`config.mk`:
```
export PLATFORM = ihp-sg13g2
export DESIGN_NAME = uart_tx_feeder
export DESIGN_NICKNAME = d
export VERILOG_FILES = /design/src/rtl/uart_tx_feeder.sv
export SDC_FILE = /design/constraint.sdc
export NUM_CORES = 1
export LEC_CHECK = 0
export ABC_AREA = 0
export BUFFER_PORTS_ARGS = -buffer_cell sg13g2_buf_1
export CORE_MARGIN = 35
export CORE_UTILIZATION = 55
export DETAILED_ROUTE_END_ITERATION = 7
export PLACE_DENSITY = 0.79
export SYNTH_ARGS = -nofsm -noshare
export SYNTH_HDL_FRONTEND = slang
export SYNTH_SLANG_ARGS = --single-unit
```
`constraint.sdc`:
```
create_clock -name clk -period 1.3 [get_ports clk]
set_input_delay 0.13 -clock clk [delete_from_list [all_inputs] [get_ports clk]]
set_output_delay 0.13 -clock clk [all_outputs]
set_load 0.01 [all_outputs]
```
`src/rtl/uart_tx_feeder.sv`:
```
// Byte FIFO and one-at-a-time sequencer feeding uart_top's transmit/tx_data,
// paced by the rising edge of tx_done, with a sticky timeout flag.
module uart_tx_feeder #(
    parameter int DEPTH   = 16,
    parameter int TIMEOUT = 2000000
) (
    input  logic                     clk,
    input  logic                     rst,
    input  logic                     wr_en,
    input  logic [7:0]               wr_data,
    output logic                     full,
    output logic                     empty,
    output logic [$clog2(DEPTH):0]   count,
    output logic                     transmit,
    output logic [7:0]               tx_data,
    input  logic                     tx_done,
    output logic                     busy,
    output logic                     tx_err,
    input  logic                     err_clr,
    output logic                     dbg_state
);

    localparam int AW = $clog2(DEPTH);
    localparam int TW = $clog2(TIMEOUT) + 1;

    typedef enum logic {
        IDLE      = 1'b0,
        WAIT_DONE = 1'b1
    } state_t;

    state_t        state;
    state_t        state_d;
    logic [7:0]    mem [DEPTH];
    logic [AW-1:0] wr_ptr;
    logic [AW-1:0] rd_ptr;
    logic [TW-1:0] timer;
    logic          tx_done_q;
    logic          done_rise;
    logic          push;
    logic          pop;
    logic          timeout;

    // Handshake: transmit is a single-cycle start pulse with tx_data held until
    // the next pop; only a fresh 0->1 edge of tx_done completes the byte.
    assign full      = (count == (AW + 1)'(DEPTH));
    assign empty     = (count == '0);
    assign busy      = (state != IDLE) || !empty;
    assign done_rise = tx_done & ~tx_done_q;
    assign push      = wr_en && !full;
    assign timeout   = (timer == TW'(TIMEOUT - 1));
    assign dbg_state = state;

    always_comb begin
        state_d = state;
        pop     = 1'b0;
        case (state)
            IDLE: begin
                if (!empty) begin
                    pop     = 1'b1;
                    state_d = WAIT_DONE;
                end
            end
            WAIT_DONE: begin
                if (done_rise || timeout) begin
                    state_d = IDLE;
                end
            end
            default: state_d = IDLE;
        endcase
    end

    // Storage is left unreset; only the pointers and count define validity.
    always_ff @(posedge clk) begin
        if (push) begin
            mem[wr_ptr] <= wr_data;
        end
    end

    always_ff @(posedge clk) begin
        if (rst) begin
            state     <= IDLE;
            wr_ptr    <= '0;
            rd_ptr    <= '0;
            count     <= '0;
            transmit  <= 1'b0;
            tx_data   <= 8'h00;
            tx_err    <= 1'b0;
            timer     <= '0;
            tx_done_q <= 1'b0;
        end else begin
            state     <= state_d;
            tx_done_q <= tx_done;
            transmit  <= pop;
            if (push) begin
                wr_ptr <= wr_ptr + 1'b1;
            end
            if (pop) begin
                rd_ptr  <= rd_ptr + 1'b1;
                tx_data <= mem[rd_ptr];
            end
            case ({push, pop})
                2'b10:   count <= count + 1'b1;
                2'b01:   count <= count - 1'b1;
                default: count <= count;
            endcase
            if (pop) begin
                timer <= '0;
            end else if (state == WAIT_DONE && timer != '1) begin
                timer <= timer + 1'b1;
            end
            // A completion in the timeout cycle wins; a new error beats err_clr.
            if (state == WAIT_DONE && timeout && !done_rise) begin
                tx_err <= 1'b1;
            end else if (err_clr) begin
                tx_err <= 1'b0;
            end
        end
    end

endmodule

```
### Word level (Yosys, flattened, before mapping)

Memories as Yosys holds them, arrays and structs flattened. A register that Yosys moved wholly into a read port is not among the register bits.
Cells that the tools add are included.

* reductions and logical operators: 13
* muxes and demuxes: 9
* $add $sub $neg: 5
* bitwise gates (word level): 3
* eq/ne operators: 5

Operator list (count)
* 22-bit by 1-bit adder with 22-bit output (second input constant): 1
* 22-bit by 21-bit == test with 1-bit output (second input constant): 1
* 22-bit inequality test (second input constant): 1
* 5-bit one-hot mux with 2 select lines: 1
* 4-bit by 1-bit adder with 4-bit output (second input constant): 2
* 1-bit two-way mux: 7
* 5-bit by 1-bit adder with 5-bit output (second input constant): 1
* 5-bit == test (second input constant): 1
* 5-bit zero test: 1
* 5-bit by 1-bit subtractor with 5-bit output (second input constant): 1
* 1-bit logical AND: 4
* 2-bit nonzero test: 2
* 1-bit zero test: 3
* 2-bit by 1-bit == test with 1-bit output (second input constant): 1
* 2-bit == test (second input constant): 1
* 1-bit logical OR: 2
* 1-bit inverter: 2
* 1-bit one-hot mux with 2 select lines: 1
* 2-bit OR reduction: 1
* 1-bit bitwise AND: 1

* bits in registers: 39
* memories: 1
* memory bits (writable): 128
* logic and storage cells: 44

Memories
* mem: depth 16, width 8, rd ports 1, clocked after memory_dff 1, write ports 1, RTL line 33 `logic [7:0] mem [DEPTH];`

### Longest topological paths before layout

Gate-level depths: netlist (run 1).

* depth in word-level cells: 5
* gate-level depth with buffers: 8

### Least setup slack after synthesis (run 1)

No wires, ideal clock.

* kind: reg2reg
* start: reg count[0]
* end: mem mem[8][0]
* arrival time: 1179 ps
* period minus slack after synthesis: 1301 ps
* stages on the path, launching flop included: 9
* path slack: -1 ps
* cells stage by stage: dfrbpq_1 > buf_8 > or4_1 > buf_4 > o21ai_1 > nor3_2 > nand2_1 > buf_4 > mux2_1

* word-level cells in the longest chain between the ends: 5

Ends and longest elaborated chain
* start, declared: RTL line 13 `output logic [$clog2(DEPTH):0] count,`
* start signal, assigned: RTL line 102 `2'b10: count <= count + 1'b1;`
* start signal, assigned: RTL line 103 `2'b01: count <= count - 1'b1;`
* start signal, assigned: RTL line 104 `default: count <= count;`
* 5-bit == test: RTL line 45 `assign full = (count == (AW + 1)'(DEPTH));`
* 1-bit zero test: RTL line 49 `assign push = wr_en && !full;`
* 1-bit logical AND: RTL line 49
* 1-bit two-way mux: RTL line 74 `if (push) begin`
* 1-bit two-way mux (implied by the code): RTL line 75 `mem[wr_ptr] <= wr_data;`
* end, declared: RTL line 33

Every way passes these cells.

### Final worst setup path (run 1)

* start: reg count[0]
* end: out busy

* word-level cells in the longest chain between the ends: 3

Ends and longest elaborated chain
* 5-bit zero test: RTL line 46 `assign empty = (count == '0);`
* 1-bit zero test
* 1-bit logical OR: RTL line 47 `assign busy = (state != IDLE) || !empty;`
* end, declared: RTL line 17 `output logic busy,`

Every way passes these cells.

==> metrics.md, run 1 <==
| Metric | Value |
|---|---|
| Status | `finished with violations` |
| Failing checks | `max-fanout violations` |
| Synth area leaders | `dfrbpq_1, mux2_1, mux4_1` |
| Final Setup Violations | `0` |
| Routed length on Metal3 | `approximately 12000 µm` |
| Largest net degree at the start of global routing | `17` |
| Setup TNS | `0 ps` |
| RR Endpoint | `mem[4][6]` |
| Die X-Extent | `237.5 µm` |
| Post-Route WL | `26860 µm` |
| Largest family of logic cells by synthesized area | `multiplexers` |
| Well Taps | `0` |
| Reg2Reg Depth | `7` |
| Clk slew on worst S/H paths | `30 ps` |
| Reg2Reg Setup Slack | `50 ps` |
| Mux cell area share after synthesis | `25.05%` |
| Fin crit share | `97.65%` |
| RD Place Congestion | `0.5051` |
| Sw Share | `19.28%` |
| Worst min path class | `input port to flip-flop` |
| Core box area | `27150 µm²` |
| Critical path type | `flip-flop to primary output` |
| Complex-gate fraction of the synthesized area | `2.281%` |
| Most frequent cells after synthesis | `dfrbpq_1, mux2_1, mux4_1, nor2_1, buf_1` |
| Gr ovfl total | `0` |
| Crit path cell chain | `or4_1 > buf_8 > nor2_1 > nand2_1 > buf_1` |
| NumNets Final | `945` |
| Metal4 WL | `between 600 and 700 µm` |
| Placed insts | `864` |
| Max Clock Skew | `between 8 and 9 ps` |
| Maxcap violations | `0` |
| Placed wire-length estimate | `19750 µm` |
| WHS | `between 20 and 30 ps` |
| Final ANT Viol Nets | `0` |
| Net Sw Power | `between 3 and 4 mW` |
| Wire length on Metal2 | `14660 µm` |
| Total GRT Usage | `6.387%` |
| Synth cell types | `34` |
| Worst endpoint required time | `1170 ps` |
| Number of synthesized register bits | `175` |
| Pre-CTS WS | `-135.4 ps` |
| Synth Cell Area | `15430 µm²` |
| Height of the chip | `237.5 µm` |
| Max transition margin | `88.83%` |
| Synth Flop Type | `dfrbpq_1` |
| Vias in the first global route | `5991` |
| Most common cell in the netlist | `dfrbpq_1` |
| Row count | `43` |
| Post-route cell area | `18980 µm²` |
| Via-per-instance ratio | `5.964` |
| Syn avg cell area | `24.07 µm²` |
| Core Util, Final | `a little over two thirds` |
| Antenna diodes | `0` |
| Cell type group with the largest total delay on the critical path | `simple AND/OR/NAND/NOR gates` |
| Final Hold Fails | `0` |
| Vias after detailed routing | `5636` |
| CP arrival | `between 1000 and 1500 ps` |
| RSZ-0062 raised after global routing | `true` |
| Max-fanout violation count | `1` |
| Clock share of power | `approximately a third` |
| Global-route wire length before repair | `41480 µm` |
| DR iter-0 viols | `261` |
| Worst hold endpoint | `mem[2][0]` |
| Antenna violations before repair | `0` |
| Overall Power | `about 17 mW` |
| Sequential share of power | `50.8%` |
| Worst-margin pin slew | `280.0 ps` |
| Highest-delay cell along the critical path | `or4_1` |
| Power per cell area | `about 870 nW/µm²` |
| Fin worst setup slack | `30.49 ps` |
| HP Start | `wr_data[0]` |
| Synth Warn # | `1` |
| Register area | `8580 µm²` |
| Area leader, netlist | `dfrbpq_1` |
| Remaining DRCs | `0` |
| Slew Viols, Final | `0` |
| Placed Area | `about 17000 µm²` |
| Final std cells w/o fill | `945` |
| IO Port Bufs | `31` |
| CTS Buffer Depth | `3` |
| P_int | `13.35 mW` |
| Simple-Gate Fraction of Synth Area | `9.313%` |
| Fillers | `1079` |
| CP max stage delay | `around 240 ps` |
| Logic pwr share | `16.4%` |
| Hold-critical path depth | `2` |
| Xor/xnor share of the synthesized area | `2.258%` |
| Leakage Power | `approximately 660 nW` |
| I/O pin cnt | `32` |
| CTS tree | `done` |
| Initial Util | `56.83%` |
| DRT Pass-1 Iters | `4` |
| Clock latency on the worst-skew pair | `380 ps` |
| Startpoint types | `flip-flop` |
| Die area | `about 56000 µm²` |
| CTS H-Tree Depth | `5` |
| Root Driver | `buf_8` |
| Top-area cell type share of the netlist area | `55.56%` |
| # clock sinks | `between 150 and 200` |
| Buf/Inv on CP | `2` |
| Share of cells above drive strength 1 | `~12%` |
| Multi-input gate area in the final layout | `6055 µm²` |
| Final min period | `1270 ps` |
| TritonCTS Buffers | `49` |
| Sequential fraction of the synthesis area | `55.56%` |
| R2R Path Start | `count[0]` |
| Wirelength per Cell | `28.42 µm` |
| Crit end category | `primary output` |
| P&R area growth vs syn | `22.99%` |
| Maximum VDD drop | `around 10 mV` |
| Crit path max fanout | `7` |
| FMAX | `0.7877 GHz` |
| Post-synthesis cell count | `approximately 640` |
sequential cells by signal, indices dropped and copies added, names as in the netlist:
name	cells
count	5
timer	22
transmit	1
wr_ptr	4
dbg_state	1
rd_ptr	4
tx_err	1
tx_data	8
mem	128
tx_done_q	1
power groups by stage:
stage                     registers (mW)  clock network, mW  logic (mW)
after global routing                8.45               5.72        2.91
after detailed placement            8.46                  0        2.59
after CTS                           8.40               5.48        2.64
after floorplan                     8.41                  0        2.05
after global placement              8.43                  0        2.53
final                               8.41               5.43        2.71
routing by layer:
layer	global-route usage (%)	vias up	part of all wire (%)
Metal1	-	2882	-
Metal2	16.42	2638	55
Metal3	9.810	116	43
Metal4	0	0	2.5
Metal5	0	-	0
cell type report:
class	count	area share [%]
sequential	175	45.21
multi-input combinational	383	31.91
clock buffer	49	7.926
timing repair buffer	136	7.486
tie	175	6.693
clock inverter	15	0.4303
inverter	12	0.3442
worst max-delay path by stage:
stage                     slack [ps]     start         end  depth (start not counted)
after detailed placement        -140  count[3]  mem[15][5]                          5
after global placement           -60  count[3]  mem[15][5]                          5
after global routing             -40  count[0]        busy                          5
final                             30  count[0]        busy                          5
after CTS                         -6  count[0]        busy                          5
after floorplan                  0.4  count[0]   mem[1][0]                          8
cells in the final DEF, fill, tap and decap left out, types with 4 or more instances in the layout:
master,synthesis,layout
a21oi_1,23,23
and2_1,5,5
and3_1,4,4
and4_1,5,5
buf_1,37,89
buf_16,0,16
buf_2,12,19
buf_4,10,4
buf_8,11,54
dfrbpq_1,175,171
dfrbpq_2,0,4
inv_1,12,27
mux2_1,129,129
mux4_1,40,40
nand2_1,25,22
nand2b_1,11,10
nand3_1,12,12
nand4_1,13,13
nor2_1,38,37
nor2b_1,11,10
nor3_1,9,8
nor3_2,4,5
nor4_1,8,6
nor4_2,2,4
o21ai_1,8,8
tiehi,1,175
xnor2_1,13,13
xor2_1,11,11
worst reg2reg max path, stage by stage (launching register included):
cell and delay, ps:
dfrbpq_2 190, or4_1 240, o21ai_1 120, buf_4 150, nor3_2 70, nand2_2 90, buf_8 100, mux2_1 160
what timing repair did:
item / CTS / global route
pin swaps: 4 / 7
setup buffers: 3 / 11
hold endpoints to repair: 5 / 0
setup endpoints to repair: 96 / 114
hold buffers: 3 / 0
resized for setup: 5 / 18
cells by family (layout without fill, tap and decap cells):
group	after synthesis	in the layout
compound gates	36	36
xor+xnor	24	24
buf+inv	82	212
flops	175	175
mux	169	169
other cells	1	175
simple gates	154	154
Power figures use the tool's default switching activity.
==> run 2, diff against run 1 <==
--- a/config.mk
+++ b/config.mk
@@ -7,8 +7,10 @@
 export LEC_CHECK = 0
 export ABC_AREA = 0
 export BUFFER_PORTS_ARGS = -buffer_cell sg13g2_buf_1
+export CELL_PAD_IN_SITES_DETAIL_PLACEMENT = 0
+export CELL_PAD_IN_SITES_GLOBAL_PLACEMENT = 2
 export CORE_MARGIN = 35
-export CORE_UTILIZATION = 55
+export CORE_UTILIZATION = 42
 export DETAILED_ROUTE_END_ITERATION = 7
 export PLACE_DENSITY = 0.79
 export SYNTH_ARGS = -nofsm -noshare
==> run 2 against run 1 <==
Net effect: the run still ends with max-fanout violations unresolved; wire length decreased by 0.84%; register-to-register slack is essentially flat; combinational power is 1% higher; hold slack gained 17 ps; critical path type is now flip-flop to flip-flop; critical endpoint is now mem[6][3]; highest routed layer unchanged.
==> metrics.md, run 2 (same netlist as run 1, synthesis figures left out) <==
| Metric | Value |
|---|---|
| Status | `finished with violations` |
| Failing checks | `max-fanout violations` |
| Clock latency on the worst-skew pair | `370 ps` |
| CTS H-Tree Depth | `5` |
| HP Start | `wr_data[4]` |
| Critical path type | `flip-flop to flip-flop` |
| Placed wire-length estimate | `19790 µm` |
| Fin crit share | `96.05%` |
| I/O pin cnt | `32` |
| Row count | `49` |
| Reg2Reg Depth | `7` |
| DR iter-0 viols | `204` |
| Clk slew on worst S/H paths | `30 ps` |
| Vias after detailed routing | `5371` |
| P&R area growth vs syn | `22.52%` |
| Height of the chip | `between 200 and 300 µm` |
| CP arrival | `about 1500 ps` |
| Slew Viols, Final | `0` |
| Final ANT Viol Nets | `0` |
| Global-route wire length before repair | `41470 µm` |
| DRT Pass-1 Iters | `4` |
| CP startpoint | `count[3]` |
| Final std cells w/o fill | `roughly 930` |
| Final Setup Violations | `0` |
| Worst min path class | `input port to flip-flop` |
| RSZ-0062 raised after global routing | `true` |
| NumNets Final | `934` |
| Remaining DRCs | `0` |
| Share of cells above drive strength 1 | `12.21%` |
| Core box area | `35470 µm²` |
| Top Registers | `mem: 128 flops, timer: 22 flops, tx_data: 8 flops` |
| Worst endpoint required time | `1550 ps` |
| Vias in the first global route | `5912` |
| Final Hold Fails | `0` |
| Leakage Power | `1157 nW` |
| TritonCTS Buffers | `49` |
| Biggest register | `mem` |
| Post-Route WL | `26630 µm` |
| Hold-critical path depth | `2` |
| Final min period | `1249 ps` |
| RD Place Congestion | `0.4879` |
| IO Port Bufs | `31` |
| Crit end category | `flip-flop` |
| Max reg flops | `between 100 and 150` |
| Max-fanout violation count | `1` |
| Startpoint types | `flip-flop` |
| RR Endpoint | `mem[6][3]` |
| Most common cell after layout, fill and taps aside | `tiehi` |
| WHS | `44.75 ps` |
| CTS tree | `done` |
| Worst-margin pin slew | `233.7 ps` |
| Worst hold endpoint | `mem[0][4]` |
| Maximum VDD drop | `16.04 mV` |
| Commonest cells after routing, fill and taps aside | `tiehi, dfrbpq_1, mux2_1, buf_1, buf_8` |
| Max transition margin | `90.68%` |
| Crit path max fanout | `8` |
| Antenna violations before repair | `0` |
| Max Clock Skew | `5.843 ps` |
| R2R Path Start | `count[3]` |
| Reg2Reg Setup Slack | `~51 ps` |
| Via-per-instance ratio | `about 5.8` |
| FMAX | `0.8009 GHz` |
| Power per cell area | `878.5 nW/µm²` |
| # clock sinks | `175` |
| Wirelength per Cell | `28.52 µm` |
| Placed insts | `860` |
| Die X-Extent | `about 260 µm` |
| Initial Util | `a little over two fifths` |
| Maxcap violations | `0` |
| Gr ovfl total | `0` |
| Die area | `68470 µm²` |
| Antenna diodes | `0` |
| Root Driver | `buf_8` |
| Well Taps | `0` |
| Largest net degree at the start of global routing | `17` |
| Total GRT Usage | `5.210%` |
| CTS Buffer Depth | `3` |
==> run 2: cell count changes in the layout (fill, tap and decap cells not counted), moves of 2 or more <==
| cell | change |
|---|---|
| buf_8 | -2 |
| dlygate4sd3_1 | +2 |
| buf_2 | -4 |
| buf_4 | +5 |
| nand2_1 | -2 |
| nand2_2 | +2 |
| buf_1 | -12 |
| dfrbpq_1 | +2 |
| dfrbpq_2 | -2 |
==> run 2: metal layers <==
layer,vias up,routed length (µm),global-route usage [%]
Metal4,0,211,0
Metal1,2867,-,-
Metal2,2460,13070,11.38
Metal3,44,13350,9.592
Metal5,-,0,0
==> run 2: layout make-up <==
type	count	area (µm²)
Tie cell	175	1270
Clock buffer	49	1504
Timing Repair Buffer	125	1355
Sequential cell	175	8577
Fill cell	1885	16570
Multi-Input combinational cell	383	6051
Inverter	12	65.32
Clock inverter	15	81.65
==> run 2: where the power goes <==
part / internal, mW / switching [mW]
Sequential: 8.17 / 0.225
Clock: 3.69 / 1.78
Combinational: 1.53 / 1.22
Total: 13.4 / 3.23
==> run 2: how the worst max path moves through the flow <==
stage               cells after the start        end  slack [ps]
CTS                                     4  dbg_state           2
detailed placement                      7  mem[3][1]          70
global placement                        7  mem[7][3]          70
finish                                  7  mem[6][3]          50
global route                            7  mem[0][7]         -50
floorplan                               8  mem[1][0]         0.4
==> run 2: what timing repair did <==
item	in CTS	in global routing
hold endpoints to repair	4	0
gates resized for setup	5	22
hold buffers	5	0
setup endpoints to repair	3	133
pin swaps	1	8
setup buffers	0	5
==> run 2: per-stage QoR <==
stage | utilization (%) | setup WS (ps) | instance area [µm²] | TNS, ps | power, mW
floorplan | - | 0.4231 | 16700 | 0 | 10.45
global placement | 48.16 | 72.66 | 17080 | 0 | 11.06
detailed placement | 48.16 | 67.95 | 17080 | 0 | 11.11
CTS | 52.92 | 1.814 | 18770 | 0 | 16.67
global route | 53.29 | -46.92 | 18900 | -1451 | 17.20
finish | 53.29 | 51.39 | 18900 | 0 | 16.61
==> run 2: critical path, cell delays in order, from the launching register on <==
cell and delay, ps:
dfrbpq_2 180, or4_1 250, o21ai_1 170, buf_8 120
nor3_2 40, nand2b_1 80, buf_8 110, mux2_1 160
==> run 3, diff against run 2 <==
--- a/config.mk
+++ b/config.mk
@@ -5,14 +5,14 @@
 export SDC_FILE = /design/constraint.sdc
 export NUM_CORES = 1
 export LEC_CHECK = 0
-export ABC_AREA = 0
+export ABC_AREA = 1
 export BUFFER_PORTS_ARGS = -buffer_cell sg13g2_buf_1
 export CELL_PAD_IN_SITES_DETAIL_PLACEMENT = 0
 export CELL_PAD_IN_SITES_GLOBAL_PLACEMENT = 2
 export CORE_MARGIN = 35
-export CORE_UTILIZATION = 42
+export CORE_UTILIZATION = 37
 export DETAILED_ROUTE_END_ITERATION = 7
-export PLACE_DENSITY = 0.79
+export PLACE_DENSITY = 0.78
 export SYNTH_ARGS = -nofsm -noshare
 export SYNTH_HDL_FRONTEND = slang
 export SYNTH_SLANG_ARGS = --single-unit
==> run 3 against run 2 <==
Net effect: the run ends with max-fanout violations, negative setup slack unresolved; design area is 7.5% higher; maximum frequency fell by 12%; final cell count is 47% higher; critical endpoint is now timer[6]; sequential power is 2.9% higher; core utilization decreased by 2.3 points; total power up 7.0%; hold slack got worse by 5.8 ps; largest cell class unchanged; critical path type unchanged; non-clock buffer count is 105 higher.
==> metrics.md, run 3 <==
| Metric | Value |
|---|---|
| Initial Util | `38.17%` |
| Largest net degree at the start of global routing | `17` |
| Complex-gate fraction of the synthesized area | `15.68%` |
| Row count | `52` |
| Crit path max fanout | `3` |
| Height of the chip | `272.7 µm` |
| Fin worst setup slack | `-115.7 ps` |
| Synth Flop Type | `dfrbpq_1` |
| Most common cell after layout, fill and taps aside | `nand2_1` |
| FMAX | `0.7064 GHz` |
| IO Port Bufs | `31` |
| Worst endpoint required time | `1550 ps` |
| Startpoint types | `flip-flop` |
| Share of cells above drive strength 1 | `between 10% and 20%` |
| Commonest cells after routing, fill and taps aside | `nand2_1, tiehi, o21ai_1, dfrbpq_1, buf_1` |
| Synth cell types | `28` |
| DR iter-0 viols | `221` |
| Remaining DRCs | `0` |
| Sw Share | `23.03%` |
| Wire length on Metal2 | `17630 µm` |
| Leakage Power | `1321 nW` |
| WHS | `just under 40 ps` |
| TritonCTS Buffers | `49` |
| P&R area growth vs syn | `33.70%` |
| Sequential fraction of the synthesis area | `a little under three fifths` |
| Antenna diodes | `0` |
| Maxcap violations | `0` |
| Core box area | `roughly 40000 µm²` |
| Maximum VDD drop | `20.20 mV` |
| Gr ovfl total | `0` |
| Final min period | `1416 ps` |
| Crit end category | `flip-flop` |
| Xor/xnor share of the synthesized area | `less than 1%` |
| Vias in the first global route | `~7700` |
| Metal4 WL | `344 µm` |
| Total GRT Usage | `5.910%` |
| Worst min path class | `input port to flip-flop` |
| Post-synthesis cell count | `between 900 and 1000` |
| CP arrival | `1670 ps` |
| Most used cell, CP | `buf_1` |
| CP max stage delay | `190 ps` |
| Root Driver | `buf_8` |
| CTS tree | `done` |
| Cell type group with the largest total delay on the critical path | `buffers and inverters` |
| Syn avg cell area | `around 16 µm²` |
| Final Hold Fails | `0` |
| Power per cell area | `874.4 nW/µm²` |
| Clk slew on worst S/H paths | `30 ps` |
| Max-fanout violation count | `1` |
| Failing checks | `max-fanout violations, negative setup slack` |
| Synth Cell Area | `15200 µm²` |
| Status | `finished with violations` |
| P_int | `13.67 mW` |
| Max Clock Skew | `9.146 ps` |
| Global-route wire length before repair | `50720 µm` |
| Placed wire-length estimate | `24840 µm` |
| Number of synthesized register bits | `175` |
| Logic pwr share | `20.5%` |
| Max transition margin | `87.32%` |
| Most frequent cells after synthesis | `nand2_1, dfrbpq_1, o21ai_1, inv_1, a21oi_1` |
| Simple-Gate Fraction of Synth Area | `21.36%` |
| Synth area leaders | `dfrbpq_1, o21ai_1, nand2_1` |
| Max reg flops | `roughly 130` |
| Well Taps | `0` |
| Die area | `74340 µm²` |
| DRT Pass-1 Iters | `4` |
| RSZ-0062 raised after global routing | `true` |
| Buf/Inv on CP | `8` |
| # clock sinks | `175` |
| Clock share of power | `30.9%` |
| NumNets Final | `1373` |
| Top Registers | `mem: 128 flops, timer: 22 flops, tx_data: 8 flops` |
| I/O pin cnt | `32` |
| Critical path type | `flip-flop to flip-flop` |
| Synth Warn # | `1` |
| Fillers | `2347` |
| Worst-margin pin slew | `318.0 ps` |
| Most common cell in the netlist | `nand2_1` |
| Post-Route WL | `32930 µm` |
| CTS Buffer Depth | `3` |
| Routed length on Metal3 | `14940 µm` |
| Sequential share of power | `48.6%` |
| Slew Viols, Final | `0` |
| Clock latency on the worst-skew pair | `380 ps` |
| Final Setup Violations | `20` |
| Net Sw Power | `4.091 mW` |
| Antenna violations before repair | `0` |
| Mux cell area share after synthesis | `0.5970%` |
| Final ANT Viol Nets | `0` |
| RD Place Congestion | `0.4885` |
| Crit path cell chain | `nand2_2 > nor3_2 > nand3_1 > buf_1 > buf_1 > buf_1 > buf_1 > buf_1 > buf_1 > buf_1 > buf_2 > xnor2_1 > nand3_1 > a21oi_1` |
| Top-area cell type share of the netlist area | `56.42%` |
| Biggest register | `mem` |
| Largest family of logic cells by synthesized area | `simple AND/OR/NAND/NOR gates` |
| CTS H-Tree Depth | `5` |
| Wirelength per Cell | `23.98 µm` |
| Vias after detailed routing | `approximately 7400` |
| Fin crit share | `108.9%` |
| Die X-Extent | `272.7 µm` |
| Via-per-instance ratio | `5.355` |
| Highest-delay cell along the critical path | `dfrbpq_2` |
| Core Util, Final | `51.03%` |
| Area leader, netlist | `dfrbpq_1` |
[run 3: cell count changes after synthesis, sizes merged, moves of 28 or more]
cell,change
nand2,+190
nand2b,+28
nand3,+41
inv,+49
mux2,-124
mux4,-40
o21ai,+165
a21oi,+31
[run 3: cell type report]
cell class	count	area, µm²	area share (%)
Clock inverter	15	81.65	0.4019
Inverter	61	353.8	1.742
Multi-Input combinational cell	668	6067	29.87
Timing Repair Buffer	230	2455	12.08
Sequential cell	175	8584	42.25
Tie cell	175	1270	6.252
Clock buffer	49	1504	7.404
[run 3: kinds of logic after synthesis]
logic type      Yosys count
xor+xnor                 10
buf+inv                 117
mux                       5
other cells               1
simple gates            401
compound gates          252
flops                   175
[run 3: final timing paths]
kind	startpoint	to	slack (ps)	cells past startpoint
hold reg to reg	mem[12][2]	mem[12][2]	280	2
setup / recovery	timer[1]	timer[6]	-120	14
hold / removal	wr_data[7]	mem[11][7]	40	3
setup reg to reg	timer[1]	timer[6]	-120	14
[run 3: through the flow]
step           std cells  instance area, µm²  setup TNS (ps)  setup WS [ps]  power (mW)
2_1_floorplan       1135               16510          -594.9         -96.49       10.42
3_5_place_dp        1285               18050           -1780         -95.37       11.97
6_report            1373               20320           -1384         -115.7       17.76
3_3_place_gp        1285               18050          -893.9         -43.75       11.95
4_1_cts             1366               19910           -1237         -99.51       17.57
5_1_grt             1373               20320           -4513         -252.4       18.58
[run 3: power by group through the flow]
stage	registers, mW	logic, mW	clock network, mW
after global routing	8.69	4.07	5.82
after detailed placement	8.68	3.29	0
final	8.63	3.64	5.49
after global placement	8.67	3.28	0
after CTS	8.62	3.37	5.57
after floorplan	8.65	1.77	0
[run 3: tightest hold or removal path: stages]
cell and delay (ps):
buf_1 50, inv_1 110, o21ai_1 90
[run 3: layer usage]
metal	GRT usage [%]	vias up	share of wire (%)
Metal1	-	3995	-
Metal3	9.928	74	45
Metal2	14.11	3279	54
Metal4	0	5	1.0
Metal5	0	-	0.030
[run 3: timing repair]
item | CTS | global route
setup buffers | 12 | 11
endpoints found under the hold margin | 8 | 0
endpoints found under the setup margin | 73 | 142
gates resized for setup | 24 | 64
hold buffers | 6 | 0
pin swaps | 3 | 28
gates cloned | 0 | 0
